## config.mk

```make
export PLATFORM = ihp-sg13g2
export DESIGN_NAME = aclk_multi_alarm
export DESIGN_NICKNAME = d
export VERILOG_FILES = /design/src/rtl/aclk_pkg.sv /design/src/rtl/aclk_alarm_chan.sv /design/src/rtl/aclk_multi_alarm.sv
export SDC_FILE = /design/constraint.sdc
export NUM_CORES = 1
export LEC_CHECK = 0
export BUFFER_PORTS_ARGS = -buffer_cell sg13g2_buf_2
export CAP_MARGIN = 10
export CORE_MARGIN = 25
export CORE_UTILIZATION = 59
export DETAILED_ROUTE_END_ITERATION = 6
export PLACE_DENSITY = 0.94
export SYNTH_ARGS = -nofsm -noshare
export SYNTH_HDL_FRONTEND = slang
export SYNTH_SLANG_ARGS = --single-unit
```

## constraint.sdc

```tcl
create_clock -name clk -period 2.1 [get_ports clk]
set_input_delay 0.105 -clock clk [delete_from_list [all_inputs] [get_ports clk]]
set_output_delay 0.105 -clock clk [all_outputs]
set_load 0.02 [all_outputs]
```

## src/rtl/aclk_pkg.sv

```systemverilog
// Shared types and helpers for the multi-alarm clock.
//   bcd_time_t   : packed BCD time h1:h0:m1:m0:s1:s0 (h1 is 2 bits wide)
//   chan_state_t : per-channel alarm state (idle / ringing)
//   hm_valid()   : legality check for a loaded HH:MM digit set
//   bcd_inc()    : one-second BCD increment with full carry chain
package aclk_pkg;

  localparam int HOUR_MAX  = 23;
  localparam int MIN_MAX   = 59;
  localparam int DIGIT_MAX = 9;

  typedef struct packed {
    logic [1:0] h1;
    logic [3:0] h0;
    logic [3:0] m1;
    logic [3:0] m0;
    logic [3:0] s1;
    logic [3:0] s0;
  } bcd_time_t;

  typedef enum logic {
    CH_IDLE    = 1'b0,
    CH_RINGING = 1'b1
  } chan_state_t;

  // Every digit must be a decimal digit and the decoded hour/minute must be
  // in range; h1 is only 2 bits so the hour bound covers it.
  function automatic logic hm_valid(input logic [1:0] h1, input logic [3:0] h0,
                                    input logic [3:0] m1, input logic [3:0] m0);
    int hour;
    int minute;
    hour   = int'(h1) * 10 + int'(h0);
    minute = int'(m1) * 10 + int'(m0);
    return (int'(h0) <= DIGIT_MAX) && (int'(m1) <= DIGIT_MAX) &&
           (int'(m0) <= DIGIT_MAX) && (hour <= HOUR_MAX) && (minute <= MIN_MAX);
  endfunction

  function automatic bcd_time_t bcd_inc(input bcd_time_t t);
    bcd_time_t r;
    r = t;
    if (t.s0 != 4'(DIGIT_MAX)) begin
      r.s0 = t.s0 + 4'd1;
    end else begin
      r.s0 = '0;
      if (t.s1 != 4'(MIN_MAX / 10)) begin
        r.s1 = t.s1 + 4'd1;
      end else begin
        r.s1 = '0;
        if (t.m0 != 4'(DIGIT_MAX)) begin
          r.m0 = t.m0 + 4'd1;
        end else begin
          r.m0 = '0;
          if (t.m1 != 4'(MIN_MAX / 10)) begin
            r.m1 = t.m1 + 4'd1;
          end else begin
            r.m1 = '0;
            if (t.h1 == 2'(HOUR_MAX / 10) && t.h0 == 4'(HOUR_MAX % 10)) begin
              r.h1 = '0;
              r.h0 = '0;
            end else if (t.h0 == 4'(DIGIT_MAX)) begin
              r.h0 = '0;
              r.h1 = t.h1 + 2'd1;
            end else begin
              r.h0 = t.h0 + 4'd1;
            end
          end
        end
      end
    end
    return r;
  endfunction

endpackage

```

## src/rtl/aclk_alarm_chan.sv

```systemverilog
// One alarm channel: stored HH:MM, match detection, idle/ringing FSM and
// ring-duration counter.
// Ports:
//   clk, reset      : clock, async active-high reset
//   ld              : load alarm from h1/h0/m1/m0 (already validated/selected)
//   h1,h0,m1,m0     : BCD alarm digits
//   en              : channel armed
//   stop            : silence request
//   tick            : one-second strobe (this cycle)
//   upd             : time registers were written on the previous edge
//   now             : current time registers
//   ring            : high while the channel is ringing
module aclk_alarm_chan
  import aclk_pkg::*;
#(
  parameter int RING_SECS = 60
) (
  input  logic       clk,
  input  logic       reset,
  input  logic       ld,
  input  logic [1:0] h1,
  input  logic [3:0] h0,
  input  logic [3:0] m1,
  input  logic [3:0] m0,
  input  logic       en,
  input  logic       stop,
  input  logic       tick,
  input  logic       upd,
  input  bcd_time_t  now,
  output logic       ring
);

  localparam logic [7:0] RING_LAST = 8'(RING_SECS - 1);

  logic [1:0]  al_h1;
  logic [3:0]  al_h0;
  logic [3:0]  al_m1;
  logic [3:0]  al_m0;
  chan_state_t state;
  chan_state_t state_nx;
  logic [7:0]  ring_cnt;
  logic        match;
  logic        ring_done;

  always_ff @(posedge clk or posedge reset) begin
    if (reset) begin
      al_h1 <= '0;
      al_h0 <= '0;
      al_m1 <= '0;
      al_m0 <= '0;
    end else if (ld) begin
      al_h1 <= h1;
      al_h0 <= h0;
      al_m1 <= m1;
      al_m0 <= m0;
    end
  end

  // Only a fresh write of the time registers (tick or load) can match, so a
  // time value that merely sits at HH:MM:00 (e.g. after reset) never fires.
  assign match = upd && en && (now.s1 == 4'd0) && (now.s0 == 4'd0) &&
                 (now.h1 == al_h1) && (now.h0 == al_h0) &&
                 (now.m1 == al_m1) && (now.m0 == al_m0);

  assign ring_done = tick && (ring_cnt == RING_LAST);

  always_ff @(posedge clk or posedge reset) begin
    if (reset) begin
      state <= CH_IDLE;
    end else begin
      state <= state_nx;
    end
  end

  always_comb begin
    state_nx = state;
    case (state)
      CH_IDLE:    if (match && !stop) state_nx = CH_RINGING;
      CH_RINGING: if (stop || !en || ring_done) state_nx = CH_IDLE;
      default:    state_nx = CH_IDLE;
    endcase
  end

  // Counts ticks spent ringing; re-entering from idle always starts at zero.
  always_ff @(posedge clk or posedge reset) begin
    if (reset) begin
      ring_cnt <= '0;
    end else if (state == CH_IDLE) begin
      ring_cnt <= '0;
    end else if (tick) begin
      ring_cnt <= ring_cnt + 8'd1;
    end
  end

  assign ring = (state == CH_RINGING);

endmodule

```

## src/rtl/aclk_multi_alarm.sv

```systemverilog
// 24-hour BCD clock with NUM_ALARMS independent alarm channels.
// Ports:
//   clk, reset                 : clock (CLK_DIV cycles per second), async active-high reset
//   H_in1,H_in0,M_in1,M_in0    : BCD load digits shared by time and alarm loads
//   LD_time                    : load clock HH:MM (seconds -> 00, prescaler -> 0)
//   LD_alarm, AL_sel           : load alarm[AL_sel] HH:MM
//   AL_en                      : per-channel arm enable
//   STOP_al                    : silence all ringing channels
//   H_out1..S_out0             : current time, BCD
//   Alarm                      : per-channel ringing flag
module aclk_multi_alarm
  import aclk_pkg::*;
#(
  parameter int NUM_ALARMS = 2,
  parameter int CLK_DIV    = 10,
  parameter int RING_SECS  = 60
) (
  input  logic                  clk,
  input  logic                  reset,
  input  logic [1:0]            H_in1,
  input  logic [3:0]            H_in0,
  input  logic [3:0]            M_in1,
  input  logic [3:0]            M_in0,
  input  logic                  LD_time,
  input  logic                  LD_alarm,
  input  logic [((NUM_ALARMS > 1) ? $clog2(NUM_ALARMS) : 1)-1:0] AL_sel,
  input  logic [NUM_ALARMS-1:0] AL_en,
  input  logic                  STOP_al,
  output logic [1:0]            H_out1,
  output logic [3:0]            H_out0,
  output logic [3:0]            M_out1,
  output logic [3:0]            M_out0,
  output logic [3:0]            S_out1,
  output logic [3:0]            S_out0,
  output logic [NUM_ALARMS-1:0] Alarm
);

  localparam int             PRE_W    = $clog2(CLK_DIV);
  localparam logic [PRE_W-1:0] PRE_LAST = PRE_W'(CLK_DIV - 1);

  logic [PRE_W-1:0]      pre_cnt;
  logic                  tick;
  logic                  in_ok;
  logic                  ld_time_ok;
  logic                  ld_alarm_ok;
  logic [NUM_ALARMS-1:0] ld_chan;
  bcd_time_t             tm_load;
  bcd_time_t             tm_p1;
  logic                  vld_p1;

  assign tick        = (pre_cnt == PRE_LAST);
  assign in_ok       = hm_valid(H_in1, H_in0, M_in1, M_in0);
  assign ld_time_ok  = LD_time && in_ok;
  assign ld_alarm_ok = LD_alarm && in_ok && (int'(AL_sel) < NUM_ALARMS);

  always_comb begin
    tm_load    = '0;
    tm_load.h1 = H_in1;
    tm_load.h0 = H_in0;
    tm_load.m1 = M_in1;
    tm_load.m0 = M_in0;
  end

  always_ff @(posedge clk or posedge reset) begin
    if (reset) begin
      pre_cnt <= '0;
    end else if (ld_time_ok || tick) begin
      pre_cnt <= '0;
    end else begin
      pre_cnt <= pre_cnt + PRE_W'(1);
    end
  end

  // Stage p1: time registers plus a strobe marking that they were just
  // written; the channels compare against this stage, so a ring starts one
  // cycle after the matching time appears.
  always_ff @(posedge clk or posedge reset) begin
    if (reset) begin
      tm_p1  <= '0;
      vld_p1 <= 1'b0;
    end else begin
      vld_p1 <= ld_time_ok || tick;
      if (ld_time_ok) begin
        tm_p1 <= tm_load;
      end else if (tick) begin
        tm_p1 <= bcd_inc(tm_p1);
      end
    end
  end

  assign H_out1 = tm_p1.h1;
  assign H_out0 = tm_p1.h0;
  assign M_out1 = tm_p1.m1;
  assign M_out0 = tm_p1.m0;
  assign S_out1 = tm_p1.s1;
  assign S_out0 = tm_p1.s0;

  for (genvar k = 0; k < NUM_ALARMS; k++) begin : g_chan
    assign ld_chan[k] = ld_alarm_ok && (int'(AL_sel) == k);

    aclk_alarm_chan #(
      .RING_SECS(RING_SECS)
    ) u_chan (
      .clk  (clk),
      .reset(reset),
      .ld   (ld_chan[k]),
      .h1   (H_in1),
      .h0   (H_in0),
      .m1   (M_in1),
      .m0   (M_in0),
      .en   (AL_en[k]),
      .stop (STOP_al),
      .tick (tick),
      .upd  (vld_p1),
      .now  (tm_p1),
      .ring (Alarm[k])
    );
  end

endmodule

```

==> results of run 1 <==
==> sequential cells by signal, indices dropped and copies added (netlist names) <==
signal / count
g_chan.u_chan.al_m1: 8
M_out1: 4
pre_cnt: 4
S_out0: 4
M_out0: 4
g_chan.u_chan.ring: 2
g_chan.u_chan.al_m0: 8
H_out0: 4
H_out1: 2
g_chan.u_chan.ring_cnt: 16
vld_p1: 1
S_out1: 4
g_chan.u_chan.al_h1: 4
g_chan.u_chan.al_h0: 8
==> cell families (layout without fill, tap and decap cells) <==
family          count (synthesis)  count (layout)  synth area share [%]
flops                          73              73                  48.6
compound gates                 38              38                  5.00
simple gates                  155             155                  20.4
xor+xnor                       54              54                  10.7
mux                            32              32                  7.91
buf+inv                        56             131                  7.45
==> Yosys cell counts (all sizes together) <==
cell	count	area [sq um]
xor2	28	406
inv	16	87.1
a221oi	3	43.5
buf	40	461
nor4	14	196
and3	1	12.7
or3	1	12.7
mux2	32	582
and2	22	200
xnor2	26	377
dfrbpq	73	3580
o21ai	16	145
a22oi	4	43.4
nor2	19	145
nor3	5	52.6
nand2	22	160
nand2b	10	90.7
nand3b	2	25.4
and4	4	58.1
nand4	25	272
a21oi	15	136
nor2b	15	140
nand3	13	118
or2	2	18.1
==> cell type report <==
class | instances | share of cell area, %
Sequential cell | 73 | 43.5
Inverter | 16 | 1.06
Timing Repair Buffer | 91 | 10.9
Clock inverter | 7 | 0.463
Clock buffer | 17 | 4.77
Multi-Input combinational cell | 279 | 39.3
==> routing by layer <==
metal	wire length [um]	up-vias	share of wire [%]
Metal1	-	1585	-
Metal2	7380	1411	55
Metal3	5520	98	41
Metal4	523	4	3.9
Metal5	23	-	0.17
==> metrics by stage <==
step	std cells	hold slack (ns)	setup slack (ns)	power, mW	area (sq um)
4_1_cts	483	0.0773	0.639	4.25	8220
6_report	483	0.0901	0.622	4.23	8220
3_3_place_gp	442	0.274	0.705	3.23	7520
5_1_grt	483	0.0887	0.492	4.43	8220
3_5_place_dp	442	0.275	0.664	3.27	7520
2_1_floorplan	408	0.201	0.516	3.07	7360
==> where the power goes <==
part	switching [mW]	internal (mW)
clock network	0.373	0.584
logic	0.422	0.394
registers	0.208	2.25
total	1.00	3.23
==> worst max-delay path: cells and delay by family, from the launching register on <==
kind | cells | cell delay [ns]
XOR/XNOR | 1 | 0.14
AO/OA/AOI/OAI | 1 | 0.11
AND/OR/NAND/NOR | 3 | 0.63
flip-flops | 1 | 0.24
buffers and inverters | 1 | 0.21
==> path summary, 6_finish.rpt <==
check / slack (ns) / startpoint / cells after the start / endpoint
max: 0.62 / pre_cnt[0] / 6 / M_out0[2]
max reg2reg: 0.62 / pre_cnt[0] / 6 / M_out0[2]
min: 0.09 / LD_time / 5 / H_out0[0]
max in group asynchronous: 1.43 / reset / 4 / g_chan[0].u_chan.al_m0[0]
min in group asynchronous: 0.10 / reset / 2 / g_chan[1].u_chan.ring_cnt[4]
min reg2reg: 0.28 / g_chan[1].u_chan.al_m1[3] / 1 / g_chan[1].u_chan.al_m1[3]
==> impl_metrics.json, run 1 <==
{
  "status": "finished with violations",
  "violations": "max-fanout violations",
  "seqCellArea_sq_um": 3580,
  "initial_utilization_pct": 60.5,
  "ir_drop_mv": 4.39,
  "drive_gt1_share_pct": 14.7,
  "tritoncts": "built",
  "fp.dieH_um": 162,
  "grt_pass1_vias": 3152,
  "yosysWarnings": 1,
  "nFillCells": 563,
  "via_per_inst": 6.41,
  "slowest_delay_ns": 0.28,
  "syn_area_sq_um": 7360,
  "max_freq_mhz": 677,
  "cts_made_buffers": 17,
  "finalSetupTns_ns": 0,
  "dr.pass1.iters": 4,
  "maxSlewHeadroom_pct": 85.4,
  "min_period_over_period_pct": 70.4,
  "ys_ff_latch": 73,
  "cts.sinks": 73,
  "clkSlewWorstSetupHoldPaths_ns": 0.03,
  "wirelength_um": 13400,
  "grt_use_metal2_pct": 19.8,
  "crit_chain": "nor2b_2 -> and4_1 -> buf_1 -> nand4_1 -> xor2_1 -> o21ai_1",
  "critPathRequiredTime_ns": 2.30,
  "powerDensity_nw_per_um2": 515,
  "routedWlPerCell_um": 27.8,
  "setup_viol": 0,
  "cts_buffer_depth": 2,
  "grt_use_metal4_pct": 0.0347,
  "final_nets": 500,
  "ant_nets": 0,
  "slew_violations": 0,
  "pin_count": 46,
  "diodes": 0,
  "clock_skew_ns": 0.00546,
  "cts_hold_buf": 17,
  "postSynthCellCount": 408,
  "port_buffers": 45,
  "max_cap_viol_count": 0,
  "syn_nets": 430,
  "antenna_found_initial": 0,
  "via_count": 3098,
  "crit_type": "register to register",
  "cp_data_arrival_time_ns": 1.67,
  "grt-ovfl-total": 0,
  "worstPathMaxFanout": 8,
  "drtIter0Drc": 248,
  "multi_input_area_sq_um": 3240,
  "coreArea_sq_um": 12200,
  "use_metal3_pct": 10.5,
  "ys_seq_area_share_pct": 48.6,
  "tightest_slew_ns": 0.367,
  "dieArea_sq_um": 26100,
  "htreeDepth": 4,
  "crit_path_end_kind": "register",
  "grt_first_pass_wirelength_um": 21400,
  "hp-class": "input pin to register",
  "hpwl_um": 10100,
  "drv_fanout": 1,
  "syn_to_final_growth_pct": 11.8,
  "num_rows": 29,
  "crit_path_top_delay_cell": "and4_1",
  "synth_area_per_cell_sq_um": 18.0,
  "start_kind": "register",
  "cts_setup_buffers": 0,
  "worstSkewPairLatency_ns": 0.34,
  "final_cell_mix": "dfrbpq_1 (73), buf_2 (45), mux2_1 (31), buf_1 (29), xor2_1 (28)",
  "grt.busiest_layer": "Metal2",
  "die_w_um": 162,
  "gp_congestion": 0.500,
  "layout_commonest_cell": "dfrbpq_1",
  "hold_viol_final": 0,
  "postCtsResizedCells": 0,
  "grt_usage_pct": 7.31,
  "taps": 0,
  "p_leak_nw": 300,
  "remaining_drc_errors": 0,
  "utilization_pct": 67.7,
  "grt_max_degree": 17,
  "period_needed_ns": 1.48,
  "ys_types": 33,
  "rsz0062_at_grt": "false",
  "root_buffer": "buf_4"
}
Power figures use the tool's default switching activity.
==> inputs of run 2 (changes only) <==
- clock period: 2.1 -> 1.4 ns (I/O delays scaled with it)
==> run 2 against run 1 <==
Compared with the run above:
- the flow still finishes with violations (max-fanout violations)
- die area unchanged
- sequential share of layout area decreased by 0.73 points
- largest cell class unchanged
- total power increased by 52%
- critical path type is now input pin to register
- largest power group unchanged
- sequential power increased by 48%
- global-route usage increased by 0.076 points
- routed wire length increased by 1.7%
- worst hold slack got worse by 0.022 ns
- non-clock buffer count increased by 14
- setup slack got worse by 0.53 ns
- flip-flop and latch count unchanged
- combinational power increased by 63%
==> impl_metrics.json, run 2 (synthesis results as in run 1) <==
{
  "status": "finished with violations",
  "violations": "max-fanout violations",
  "root_buffer": "buf_4",
  "use_metal3_pct": 10.6,
  "slew_violations": 0,
  "dieArea_sq_um": 26100,
  "clock_skew_ns": 0.00481,
  "max_cap_viol_count": 0,
  "cts_setup_buffers": 0,
  "num_rows": 29,
  "remaining_drc_errors": 0,
  "cp_data_arrival_time_ns": 1.52,
  "coreArea_sq_um": 12200,
  "final_cell_mix": "dfrbpq_1 (73), buf_2 (49), buf_1 (37), mux2_1 (31), xor2_1 (28)",
  "start_kind": "input pin",
  "tightest_slew_ns": 0.352,
  "grt_pass1_vias": 3263,
  "wirelength_um": 13700,
  "clkSlewWorstSetupHoldPaths_ns": 0.04,
  "syn_to_final_growth_pct": 13.7,
  "grt_use_metal4_pct": 0.104,
  "crit_path_end_kind": "register",
  "critPathRequiredTime_ns": 1.62,
  "hp-class": "input pin to register",
  "grt_first_pass_wirelength_um": 21800,
  "largest_reg_flops": 16,
  "cts_made_buffers": 17,
  "fp.dieH_um": 162,
  "antenna_found_initial": 0,
  "taps": 0,
  "tritoncts": "built",
  "die_w_um": 162,
  "layout_commonest_cell": "dfrbpq_1",
  "postPlaceCellArea_sq_um": 7650,
  "drive_gt1_share_pct": 16.1,
  "maxSlewHeadroom_pct": 86.0,
  "pin_count": 46,
  "cts_buffer_depth": 2,
  "ant_nets": 0,
  "min_period_over_period_pct": 93.3,
  "period_needed_ns": 1.31,
  "worstPathMaxFanout": 5,
  "crit_chain": "dlygate4sd3_1 -> buf_2 -> o21ai_1 -> and2_1 -> nand4_1 -> buf_2 -> mux2_1",
  "cts.sinks": 73,
  "rsz0062_at_grt": "false",
  "setup_viol": 0,
  "p_leak_nw": 293,
  "grt_usage_pct": 7.38,
  "crit_path_top_delay_cell": "dlygate4sd3_1",
  "htreeDepth": 4,
  "worstSkewPairLatency_ns": 0.33,
  "via_count": 3166,
  "initial_utilization_pct": 60.5,
  "grt.busiest_layer": "Metal2",
  "dr.pass1.iters": 4,
  "regMostFlops": "g_chan.u_chan.ring_cnt",
  "powerDensity_nw_per_um2": 767,
  "hpwl_um": 10600,
  "via_per_inst": 6.37,
  "gp_congestion": 0.495,
  "grt-ovfl-total": 0,
  "hold_viol_final": 0,
  "utilization_pct": 68.8,
  "drv_fanout": 1,
  "finalSetupTns_ns": 0,
  "slowest_delay_ns": 0.36,
  "design_area_sq_um": 8360,
  "crit_type": "input pin to register",
  "port_buffers": 45,
  "cpMostUsedCell": "buf_2",
  "drtIter0Drc": 243,
  "max_freq_mhz": 766,
  "routedWlPerCell_um": 27.5,
  "final_nets": 514,
  "grt_max_degree": 17,
  "grt_use_metal2_pct": 19.9,
  "diodes": 0,
  "ir_drop_mv": 11.7
}
run 2: where the power goes:
part	internal [mW]	switching [mW]	total (mW)
combinational	0.626	0.705	1.33
sequential	3.38	0.273	3.65
clock	0.875	0.559	1.43
total	4.88	1.54	6.42
run 2: critical path, delay by kind of cell:
| kind | cells | cell delay, ns |
|---|---|---|
| buffers and inverters | 3 | 0.67 |
| AND/OR/NAND/NOR | 2 | 0.47 |
| AO/OA/AOI/OAI | 1 | 0.16 |
| multiplexers | 1 | 0.15 |
run 2: what timing repair did:
action                                  4_1_cts  5_1_grt
hold endpoints to repair                     44        0
hold buffers                                 17        0
endpoints found under the setup margin        0        7
gates resized for setup                       0        2
run 2: area by class of cell:
class	instances	area (sq um)
Timing Repair Buffer	105	1030
Clock inverter	7	38.1
Fill cell	562	3790
Sequential cell	73	3580
Multi-Input combinational cell	279	3240
Inverter	16	88.9
Clock buffer	17	392
run 2: final timing paths:
| path | start | endpoint | slack, ns | cells past startpoint |
|---|---|---|---|---|
| max in group asynchronous | reset | g_chan[1].u_chan.al_m1[1] | 0.49 | 5 |
| hold reg to reg | g_chan[0].u_chan.al_m1[3] | g_chan[0].u_chan.al_m1[3] | 0.29 | 1 |
| hold / removal | LD_alarm | g_chan[0].u_chan.al_m1[3] | 0.07 | 3 |
| setup / recovery | M_in0[1] | g_chan[1].u_chan.al_h1[1] | 0.09 | 7 |
| min in group asynchronous | reset | g_chan[0].u_chan.ring_cnt[7] | 0.35 | 3 |
| setup reg to reg | M_out1[0] | H_out0[1] | 0.13 | 5 |
run 2: routing by layer:
layer	part of all wire, %	routed length, um
Metal4	3.1	430
Metal2	55	7570
Metal5	0	0
Metal3	41	5680
run 2: stage by stage:
stage          std cells  setup WS, ns  power [mW]  hold slack (ns)
2_1_floorplan        408         0.138        4.60            0.166
3_3_place_gp         456         0.156        4.89            0.245
3_5_place_dp         456        0.0928        4.96            0.255
4_1_cts              497        0.0763        6.43           0.0526
5_1_grt              497        0.0463        6.70           0.0474
6_report             497        0.0942        6.42           0.0679
==> inputs of run 3 (changes only) <==
- CORE_MARGIN: 25 -> not set
==> run 3 against run 2 <==
Compared with the run above:
- setup slack got worse by 0.0086 ns
- sequential share of layout area barely moved
- register-to-register slack worse by 0.04 ns
- worst hold slack improved by 0.058 ns
- the run still ends with max-fanout violations unresolved
- clock power barely moved
- core utilization decreased by 0.34 points
- combinational power about the same
==> impl_metrics.json, run 3 (synthesis results as in run 1) <==
{
  "status": "finished with violations",
  "violations": "max-fanout violations",
  "syn_to_final_growth_pct": 13.6,
  "routedWlPerCell_um": 28.0,
  "slew_violations": 0,
  "slowest_delay_ns": 0.36,
  "coreArea_sq_um": 12200,
  "powerDensity_nw_per_um2": 767,
  "clock_skew_ns": 0.00642,
  "die_w_um": 147,
  "startpoint": "M_in0[1]",
  "remaining_drc_errors": 0,
  "p_int_mw": 4.88,
  "layout_commonest_cell": "dfrbpq_1",
  "rrSetupSlack_ns": 0.09,
  "ir_drop_mv": 8.44,
  "finalNonFillerCells": 497,
  "crit_type": "input pin to register",
  "dr.pass1.iters": 4,
  "dieArea_sq_um": 21500,
  "grt_pass1_vias": 3311,
  "max_freq_mhz": 761,
  "cts.sinks": 73,
  "antenna_found_initial": 0,
  "crit_chain": "dlygate4sd3_1 -> buf_2 -> o21ai_1 -> nand3_1 -> a21oi_1 -> buf_1 -> or2_1 -> a21oi_1",
  "ant_nets": 0,
  "tightest_slew_ns": 0.339,
  "via_count": 3215,
  "timing.rr.start": "pre_cnt[3]",
  "cts_buffer_depth": 2,
  "cpMostUsedCell": "a21oi_1",
  "worstSkewPairLatency_ns": 0.34,
  "cts_made_buffers": 17,
  "grt-ovfl-total": 0,
  "drive_gt1_share_pct": 16.3,
  "gp_congestion": 0.496,
  "crit_path_top_delay_cell": "dlygate4sd3_1",
  "taps": 0,
  "wirelength_um": 13900,
  "min_path_cells": 3,
  "power.net_switching_mw": 1.53,
  "hp-class": "input pin to register",
  "final_nets": 514,
  "rsz0062_at_grt": "false",
  "num_rows": 29,
  "regMostFlops": "g_chan.u_chan.ring_cnt",
  "reg2reg_depth": 7,
  "drv_fanout": 1,
  "largest_reg_flops": 16,
  "hold_viol_final": 0,
  "final_cell_mix": "dfrbpq_1 (73), buf_2 (52), buf_1 (35), mux2_1 (31), xor2_1 (28)",
  "htreeDepth": 4,
  "min_period_over_period_pct": 93.9,
  "root_buffer": "buf_4",
  "cts_setup_buffers": 0,
  "initial_utilization_pct": 60.3,
  "diodes": 0,
  "worstPathMaxFanout": 8,
  "path_buf_inv": 3,
  "p_sw_share_pct": 23.9,
  "cp-endpoint": "pre_cnt[1]",
  "tritoncts": "built",
  "max_cap_viol_count": 0,
  "path_depth": 8,
  "clkSlewWorstSetupHoldPaths_ns": 0.03,
  "fp.dieH_um": 147,
  "placed_cells": 456,
  "grt_usage_pct": 9.31,
  "grt_max_degree": 17,
  "via_per_inst": 6.47,
  "crit_family": "buffers and inverters",
  "start_kind": "input pin",
  "grt_first_pass_wirelength_um": 22300,
  "period_needed_ns": 1.31,
  "maxSlewHeadroom_pct": 86.5,
  "reg2reg_to": "M_out0[2]",
  "finalSetupTns_ns": 0,
  "clockPowerShare_pct": 22.4,
  "crit_path_end_kind": "register",
  "whs_ns": 0.125,
  "utilization_pct": 68.5,
  "setup_viol": 0,
  "hpwl_um": 10600,
  "seqPwrFrac_pct": 56.8,
  "pin_count": 46,
  "critPathRequiredTime_ns": 1.61,
  "cp_data_arrival_time_ns": 1.53,
  "p_comb_share_pct": 20.8,
  "p_leak_nw": 297,
  "port_buffers": 45,
  "drtIter0Drc": 255
}
## run 3: cell count changes in the layout (fill, tap and decap cells not counted)
cell / previous run / this run
buf_2: 49 / 52
nor2b_2: 2 / 1
buf_4: 2 / 1
buf_1: 37 / 35
nor2b_1: 13 / 14
## run 3: worst reg2reg max path: cells and delay by family, from the launching register on
kind	cells	stage delay, ns
XOR/XNOR	1	0.15
buffers and inverters	2	0.22
AND/OR/NAND/NOR	3	0.51
AO/OA/AOI/OAI	1	0.09
flip-flops	1	0.21
## run 3: cell type report
type	count	area [sq um]
Fill cell	570	3850
Sequential cell	73	3580
Multi-Input combinational cell	279	3240
Timing Repair Buffer	105	1030
Clock buffer	17	392
Inverter	16	88.9
Clock inverter	7	38.1
## run 3: through the flow
stage	setup slack, ns	power (mW)	instance area, sq um
after floorplan	0.138	4.60	7360
after global placement	0.156	4.88	7650
after detailed placement	0.0594	4.95	7650
after CTS	0.0449	6.43	8350
after global routing	0.00137	6.70	8360
final	0.0855	6.41	8360
## run 3: repair_timing
| item | 4_1_cts | 5_1_grt |
|---|---|---|
| setup endpoints to repair | 0 | 9 |
| hold buffers | 17 | 0 |
| resized for setup | 0 | 3 |
| endpoints found under the hold margin | 42 | 0 |
## run 3: power groups by stage
stage | clock, mW | sequential [mW] | combinational, mW
CTS | 1.46 | 3.64 | 1.33
floorplan | 0 | 3.66 | 0.944
global route | 1.56 | 3.68 | 1.47
finish | 1.44 | 3.64 | 1.34
detailed placement | 0 | 3.67 | 1.29
global placement | 0 | 3.64 | 1.24
## run 3: layer usage
metal   wire length, um  GRT usage, %  vias up  part of all wire (%)
Metal1                -             -     1613                     -
Metal2             7590          24.9     1477                    55
Metal3             5700          13.6      123                    41
Metal4              609         0.129        2                   4.4
Metal5                2             0        -                 0.014
## run 3: how the worst min path moves through the flow
stage               slack (ns)  startpoint                        end
floorplan                 0.17    H_in0[0]                  H_out0[0]
global placement          0.25    M_in1[0]                  M_out1[0]
detailed placement        0.26    AL_en[0]      g_chan[0].u_chan.ring
CTS                       0.10    LD_alarm  g_chan[0].u_chan.al_h0[1]
global route              0.11    LD_alarm  g_chan[0].u_chan.al_m0[3]
finish                    0.13    LD_alarm  g_chan[0].u_chan.al_m0[3]
